## src/rtl/uart_host_ctrl.sv

```systemverilog
// Host-side register front end for the uart core: TX FIFO, RX holding register, baud divider.
// Define UART_HOST_IRQ_EN to add the registered irq output and the CTRL interrupt-enable bits.
module uart_host_ctrl #(
    parameter int          TX_DEPTH   = 4,
    parameter logic [11:0] BAUD_RESET = 12'd103
) (
    input  logic        clk,
    input  logic        rst,
    input  logic [1:0]  addr,
    input  logic        wr_en,
    input  logic        rd_en,
    input  logic [15:0] wdata,
    output logic [15:0] rdata,
    output logic        start_tx,
    output logic [7:0]  tx_value,
    input  logic        tx_done,
    input  logic        rx_available,
    input  logic [7:0]  rx_value,
    output logic        rx_clear,
`ifdef UART_HOST_IRQ_EN
    output logic        irq,
`endif
    output logic [11:0] uart_baud_counter
);
    localparam int AW = $clog2(TX_DEPTH);
    localparam int CW = AW + 1;

    typedef enum logic [1:0] {TX_IDLE, TX_SEND, TX_RELEASE} tx_state_e;
    typedef enum logic {RX_IDLE, RX_ACK} rx_state_e;

    tx_state_e      tx_state_q, tx_state_d;
    rx_state_e      rx_state_q, rx_state_d;
    logic           ack_min_q;
    logic [7:0]     tx_value_q, tx_value_d;
    logic [7:0]     fifo_q [TX_DEPTH];
    logic [AW-1:0]  wr_ptr_q, rd_ptr_q;
    logic [CW-1:0]  cnt_q;
    logic [7:0]     rx_hold_q;
    logic           rx_valid_q, rx_ovr_q, tx_ovf_q, tx_en_q;
    logic [11:0]    baud_q;
    logic [15:0]    ctrl_rd;
    logic           tx_full, tx_empty, tx_busy, tx_pop, push_ok;
    logic           wr_data, rd_data, wr_baud, wr_ctrl;
    logic           rx_capture, rx_free;
    logic           unused_wdata;

    assign wr_data    = wr_en && (addr == 2'd0);
    assign rd_data    = rd_en && (addr == 2'd0);
    assign wr_baud    = wr_en && (addr == 2'd2);
    assign wr_ctrl    = wr_en && (addr == 2'd3);
    assign tx_full    = (cnt_q == CW'(TX_DEPTH));
    assign tx_empty   = (cnt_q == '0);
    assign tx_pop     = (tx_state_q == TX_SEND) && tx_done;
    // A pop on the same edge frees the slot, so a push into a full FIFO is still accepted.
    assign push_ok    = wr_data && (!tx_full || tx_pop);
    assign rx_capture = (rx_state_q == RX_IDLE) && rx_available;
    assign rx_free    = !rx_valid_q || rd_data;
    assign unused_wdata = ^wdata[15:12];

    assign tx_value          = tx_value_q;
    assign uart_baud_counter = baud_q;

    always_ff @(posedge clk or posedge rst) begin
        if (rst) begin
            for (int i = 0; i < TX_DEPTH; i++) fifo_q[i] <= '0;
            wr_ptr_q <= '0;
            rd_ptr_q <= '0;
            cnt_q    <= '0;
        end else begin
            if (push_ok) begin
                fifo_q[wr_ptr_q] <= wdata[7:0];
                wr_ptr_q         <= wr_ptr_q + AW'(1);
            end
            if (tx_pop) rd_ptr_q <= rd_ptr_q + AW'(1);
            if (push_ok && !tx_pop)      cnt_q <= cnt_q + CW'(1);
            else if (!push_ok && tx_pop) cnt_q <= cnt_q - CW'(1);
        end
    end

    always_ff @(posedge clk or posedge rst) begin
        if (rst) begin
            tx_state_q <= TX_IDLE;
            tx_value_q <= '0;
        end else begin
            tx_state_q <= tx_state_d;
            tx_value_q <= tx_value_d;
        end
    end

    always_comb begin
        tx_state_d = tx_state_q;
        tx_value_d = tx_value_q;
        case (tx_state_q)
            TX_IDLE: begin
                if (tx_en_q && !tx_empty) begin
                    tx_value_d = fifo_q[rd_ptr_q];
                    tx_state_d = TX_SEND;
                end
            end
            TX_SEND:    if (tx_done)  tx_state_d = TX_RELEASE;
            TX_RELEASE: if (!tx_done) tx_state_d = TX_IDLE;
            default:    tx_state_d = TX_IDLE;
        endcase
    end

    always_comb begin
        start_tx = (tx_state_q == TX_SEND);
        tx_busy  = (tx_state_q != TX_IDLE);
    end

    // ack_min_q keeps rx_clear up for a second cycle even if the core drops rx_available at once.
    always_ff @(posedge clk or posedge rst) begin
        if (rst) begin
            rx_state_q <= RX_IDLE;
            ack_min_q  <= 1'b0;
        end else begin
            rx_state_q <= rx_state_d;
            ack_min_q  <= (rx_state_q == RX_ACK);
        end
    end

    always_comb begin
        rx_state_d = rx_state_q;
        case (rx_state_q)
            RX_IDLE: if (rx_available)               rx_state_d = RX_ACK;
            RX_ACK:  if (ack_min_q && !rx_available) rx_state_d = RX_IDLE;
            default: rx_state_d = RX_IDLE;
        endcase
    end

    always_comb begin
        rx_clear = (rx_state_q == RX_ACK);
    end

    always_ff @(posedge clk or posedge rst) begin
        if (rst) begin
            rx_hold_q  <= '0;
            rx_valid_q <= 1'b0;
        end else if (rx_capture && rx_free) begin
            rx_hold_q  <= rx_value;
            rx_valid_q <= 1'b1;
        end else if (rd_data) begin
            rx_valid_q <= 1'b0;
        end
    end

    // Setting a sticky flag wins over a clear request on the same edge so no event is lost.
    always_ff @(posedge clk or posedge rst) begin
        if (rst) begin
            tx_ovf_q <= 1'b0;
            rx_ovr_q <= 1'b0;
        end else begin
            if (wr_data && tx_full && !tx_pop) tx_ovf_q <= 1'b1;
            else if (wr_ctrl && wdata[2])      tx_ovf_q <= 1'b0;
            if (rx_capture && !rx_free)        rx_ovr_q <= 1'b1;
            else if (wr_ctrl && wdata[1])      rx_ovr_q <= 1'b0;
        end
    end

    always_ff @(posedge clk or posedge rst) begin
        if (rst) begin
            baud_q  <= BAUD_RESET;
            tx_en_q <= 1'b1;
        end else begin
            if (wr_baud) baud_q  <= wdata[11:0];
            if (wr_ctrl) tx_en_q <= wdata[0];
        end
    end

`ifdef UART_HOST_IRQ_EN
    logic rx_ie_q, tx_ie_q, irq_q;

    always_ff @(posedge clk or posedge rst) begin
        if (rst) begin
            rx_ie_q <= 1'b0;
            tx_ie_q <= 1'b0;
            irq_q   <= 1'b0;
        end else begin
            if (wr_ctrl) begin
                rx_ie_q <= wdata[3];
                tx_ie_q <= wdata[4];
            end
            irq_q <= (rx_valid_q & rx_ie_q) | (tx_empty & ~tx_busy & tx_ie_q) | rx_ovr_q;
        end
    end

    assign irq     = irq_q;
    assign ctrl_rd = {11'd0, tx_ie_q, rx_ie_q, 2'd0, tx_en_q};
`else
    assign ctrl_rd = {15'd0, tx_en_q};
`endif

    always_comb begin
        rdata = '0;
        if (rd_en) begin
            case (addr)
                2'd0:    rdata = {8'd0, rx_hold_q};
                2'd1:    rdata = {4'd0, 4'(cnt_q), 2'd0, tx_ovf_q, rx_ovr_q,
                                  rx_valid_q, tx_busy, tx_empty, tx_full};
                2'd2:    rdata = {4'd0, baud_q};
                default: rdata = ctrl_rd;
            endcase
        end
    end
endmodule

```

## config.mk

```make
export PLATFORM = ihp-sg13g2
export DESIGN_NAME = uart_host_ctrl
export DESIGN_NICKNAME = d
export VERILOG_FILES = /design/src/rtl/uart_host_ctrl.sv
export SDC_FILE = /design/constraint.sdc
export NUM_CORES = 1
export LEC_CHECK = 0
export ABC_CLOCK_PERIOD_IN_PS = 3400
export BUFFER_PORTS_ARGS = -buffer_cell sg13g2_buf_2
export CORE_ASPECT_RATIO = 0.5
export CORE_MARGIN = 22
export CORE_UTILIZATION = 59
export DETAILED_ROUTE_END_ITERATION = 10
export PLACE_DENSITY = 0.86
export SLEW_MARGIN = 20
export SYNTH_ARGS = -nofsm -noshare
export SYNTH_HDL_FRONTEND = slang
export SYNTH_SLANG_ARGS = --single-unit
```

## constraint.sdc

```tcl
create_clock -name clk -period 3.4 [get_ports clk]
set_input_delay 0.51 -clock clk [delete_from_list [all_inputs] [get_ports clk]]
set_output_delay 0.51 -clock clk [all_outputs]
set_load 0.01 [all_outputs]
```

* Word-level counts from Yosys, hierarchy flattened *
Index checks and enable logic that the tools add are counted.

word-level totals
  flip-flop bits (word level) = 75
  bits of input ports = 32
  logic and storage cells = 96

operators by class
  $add $sub $neg = 4
  order comparisons = 3
  eq/ne operators = 9
  muxes and demuxes = 23
  bitwise operators = 3
  reduce and logical (&&, ||, !) cells = 37

operators by type and width
  kind                   count
  $pmux W12 S3           1
  $bwmux W32             1
  $mux W8                3
  $logic_and A1 B1 Y1    18
  $bmux W8 S2            1
  $demux W8 S2           1
  $mux W12               1
  $reduce_bool A2 Y1     5
  $mux W1                8
  $logic_not A1 Y1       7
  $eq A2 B2 Y1 const B   3
  $ge A3 B3 Y1 const B   2
  $mux W2                3
  $mux W3                2
  $not A2 Y3             2
  $pmux W2 S3            1
  $add A2 B1 Y2 const B  2
  $eq A2 B1 Y1 const B   2
  $logic_not A2 Y1       2
  $ne A2 B2 Y1 const B   2
  $add A3 B1 Y3 const B  1
  $eq A3 B3 Y1 const B   1
  $logic_not A3 Y1       1
  $lt A3 B1 Y1 const B   1
  7 further kinds        8

* Logic depth before layout (Yosys ltp) *
  depth after elaboration = 8
  gate-level depth with buffers = 7

* Least setup slack after synthesis *
No wires, ideal clock.

  path type = input port to output port
  start = input addr[1]
  end = output rdata[0]
  arrival time = 1.120 ns
  data required time = 2.890 ns
  setup slack = 1.770 ns
  stages = 4
  path buffers = 2
  cell sequence = buf_4 -> buf_1 -> mux4_1 -> nor2b_1

between the ends
  word-level cells in the longest chain between the ends = 3

ends and longest elaborated chain
  what                                  line  RTL
  from (decl)                           9     input logic [1:0] addr,
  $eq A2 B2 Y1 (tied with other cells)  196   case (addr)
  $pmux W12 S3 (*)                      196
  $mux W12 (*)                          195   if (rd_en) begin
  to (decl)                             13    output logic [15:0] rdata,

Mark *: on every way between the ends. The rest lies on a longest branch, timed or not.

* Worst setup path in the final report *
  start = input addr[1]
  end = output rdata[1]

The elaborated chain is that of the path after synthesis.

==> qor.yml <==
job:
  cap_violations: 0
timing:
  finClkSkew_ns: 0.00888
  fmax_mhz: 512
  maxSlewViolCount: 0
  setup_viol: 0
  timing.final.crit_share_pct: 57.4
  period_minus_slack_ns: 1.95
  timing.hold.ws_ns: 0.238
  slew_headroom_pct: 67.7
  final.setup.worst_slack_ns: 1.45
  tightest_slew_ns: 0.810
  fin_tns_setup_ns: 0
  hold_viol: 0
  drv_fanout: 1
  rsz0062_at_grt: "false"
grt:
  grt_usage_pct: 7.29
  antenna_found_initial: 0
  grt_max_degree: 17
  overflow: 0
  grt_pass1_wl_um: 18000
  grt_pass1_vias: 2507
cells_and_area:
  area_delta_synth_final_pct: 21.1
  final_common_cell: "dfrbpq_1"
  mostFrequentLayoutCells: "dfrbpq_1 (75), buf_2 (61), mux2_1 (59)"
  drive_gt1_share_pct: 22.8
  post-route-util_pct: 72.6
  final_cells: 355
  nFillCells: 389
  finalNetCount: 384
  antenna-diode-count: 0
setup_path:
  cp.arrival_ns: 1.44
  ff2ff_path_depth: 4
  worstSetupStartpointType: "input pin"
  crit_chain: "buf_2 > buf_1 > nor2b_1 > a22oi_1 > nor2b_1 > buf_2"
  ff2ff_setup_slack_ns: 1.50
  timing.rr.start: "tx_state_q[0]"
  reg2reg_to: "fifo_q[23]"
  critPathMaxStageDelay_ns: 0.33
  end_kind: "primary output"
  crit_fanout: 8
  slowest_stage: "nor2b_1"
  critPathKind: "in2out"
  cp_data_required_time_ns: 2.89
cts:
  htreeDepth: 4
  clock_sinks: 75
  clock_path_buffers: 2
  path_clk_slew_ns: 0.03
  postCtsSetupBuffers: 0
  cts_buffers: 17
  clk_latency_ns: 0.29
  cts_tree: "done"
  postCtsResizedCells: 0
  cts_hold_buf: 0
  cts-root-buf: "buf_8"
placed_design:
  gp_congestion: 0.521
  place_inst: 333
  place_ws_ns: 1.30
  numPortBuffers: 61
  dp_hpwl_um: 8550
detailed_routing:
  first_pass_iters: 4
  drt-total-wl_um: 11800
  postRouteAntennaNets: 0
  drtIter0Drc: 140
  drc: 0
  wire_per_inst_um: 33.2
  via_per_inst: 6.73
  vias: 2390
floorplanning:
  core_um2: 10400
  die_h_um: 117
  start_util_pct: 60.0
  rows: 19
  ios: 70
  die_x_um: 189
  die-area_um2: 22100
  nWellTaps: 0
synth:
  yosysSeqAreaShare_pct: 58.9
  synth_area_per_cell_um2: 23.3
  syn_area_um2: 6240
  syn_inst: 268
  ys_types: 28
  ys_warn_count: 1
  ys_seq_elements: 75
  synthFlopType: "dfrbpq_1"
power_and_ir_drop:
  powerDensity_nw_per_um2: 460
  p_leak_nw: 249
  irDropWorstVdd_mv: 2.25
outcome:
  violations: "max-fanout violations"
  status: "complete, but fails checks"
worst_hold_path:
  hold_end: "ack_min_q"
  hold_path_class: "reg2reg"
  hold_path_depth: 0
  min_from: "rx_clear"
-- stage by stage --
stage	power (mW)	instance area [um^2]
finish	3.48	7560
floorplan	2.27	6260
detailed placement	2.47	6780
global placement	2.43	6780
global route	3.60	7560
CTS	3.49	7560
-- critical path, delay by kind of cell --
family | cells | cell delay, ns
AO/OA/AOI/OAI | 1 | 0.15
buffers and inverters | 3 | 0.34
AND/OR/NAND/NOR | 2 | 0.43
-- synth_stat cells (2+ instances only) --
library cell / number / area share [%]
mux2_1: 59 / 17
a21oi_1: 7 / 1.0
o21ai_1: 13 / 1.9
and2_1: 4 / 0.58
nand2_1: 13 / 1.5
dfrbpq_1: 75 / 59
inv_1: 15 / 1.3
buf_4: 5 / 1.2
a22oi_1: 9 / 1.6
nand4_1: 5 / 0.87
xor2_1: 2 / 0.47
xnor2_1: 5 / 1.2
buf_1: 11 / 1.3
mux4_1: 9 / 5.5
nor2b_1: 10 / 1.5
buf_2: 2 / 0.29
nand3_1: 5 / 0.73
nor2_1: 4 / 0.47
and3_1: 2 / 0.41
nand2b_1: 5 / 0.73
-- registers in the layout, summed over array words and instances, names as in the netlist --
| register | flops |
|---|---|
| uart_baud_counter | 12 |
| tx_en_q | 1 |
| tx_ovf_q | 1 |
| rx_valid_q | 1 |
| rx_clear | 1 |
| rx_hold_q | 8 |
| tx_value | 8 |
| rd_ptr_q | 2 |
| ack_min_q | 1 |
| fifo_q | 32 |
| tx_state_q | 2 |
| rx_ovr_q | 1 |
| cnt_q | 3 |
| wr_ptr_q | 2 |
-- power by group --
part | internal, mW | switching, mW | total (mW)
Sequential | 1.66 | 0.164 | 1.83
Clock | 0.707 | 0.293 | 1.00
Combinational | 0.405 | 0.246 | 0.651
Total | 2.77 | 0.703 | 3.48
-- cells by family (layout without fill, tap and decap cells) --
group,after synthesis,count (layout),synth area share (%)
buffers and inverters,33,117,4.04
and+or+nand+nor,53,53,7.70
AOI/OAI and AO/OA,30,30,4.68
other,1,4,0.116
DFF,75,75,58.9
xor gates and xnor gates,7,7,1.63
muxes,69,69,23.0
-- final cells by class --
type                            instances  area [um^2]  share of cell area (%)
Inverter                               15         81.6                    1.08
Sequential cell                        75         3670                    48.6
Clock inverter                          5         27.2                   0.360
Tie cell                                4         29.0                   0.384
Timing Repair Buffer                   80          691                    9.14
Multi-Input combinational cell        159         2310                    30.5
Clock buffer                           17          749                    9.91
-- how the worst max path moves through the flow --
stage / startpoint / endpoint / cells past startpoint
floorplan: rst / ack_min_q / 1
global placement: tx_done / fifo_q[15] / 5
detailed placement: tx_done / fifo_q[27] / 5
CTS: addr[1] / rdata[3] / 6
global route: addr[1] / rdata[3] / 6
finish: addr[1] / rdata[1] / 6
-- layer usage --
metal	share of wire (%)	vias to the layer above	track usage, %	routed length, um
Metal5	0	-	0	0
Metal4	3.1	0	0	361
Metal3	44	81	11.5	5170
Metal2	53	1132	18.5	6250
Metal1	-	1177	-	-
Note: power is estimated with default switching activity, not from simulation.
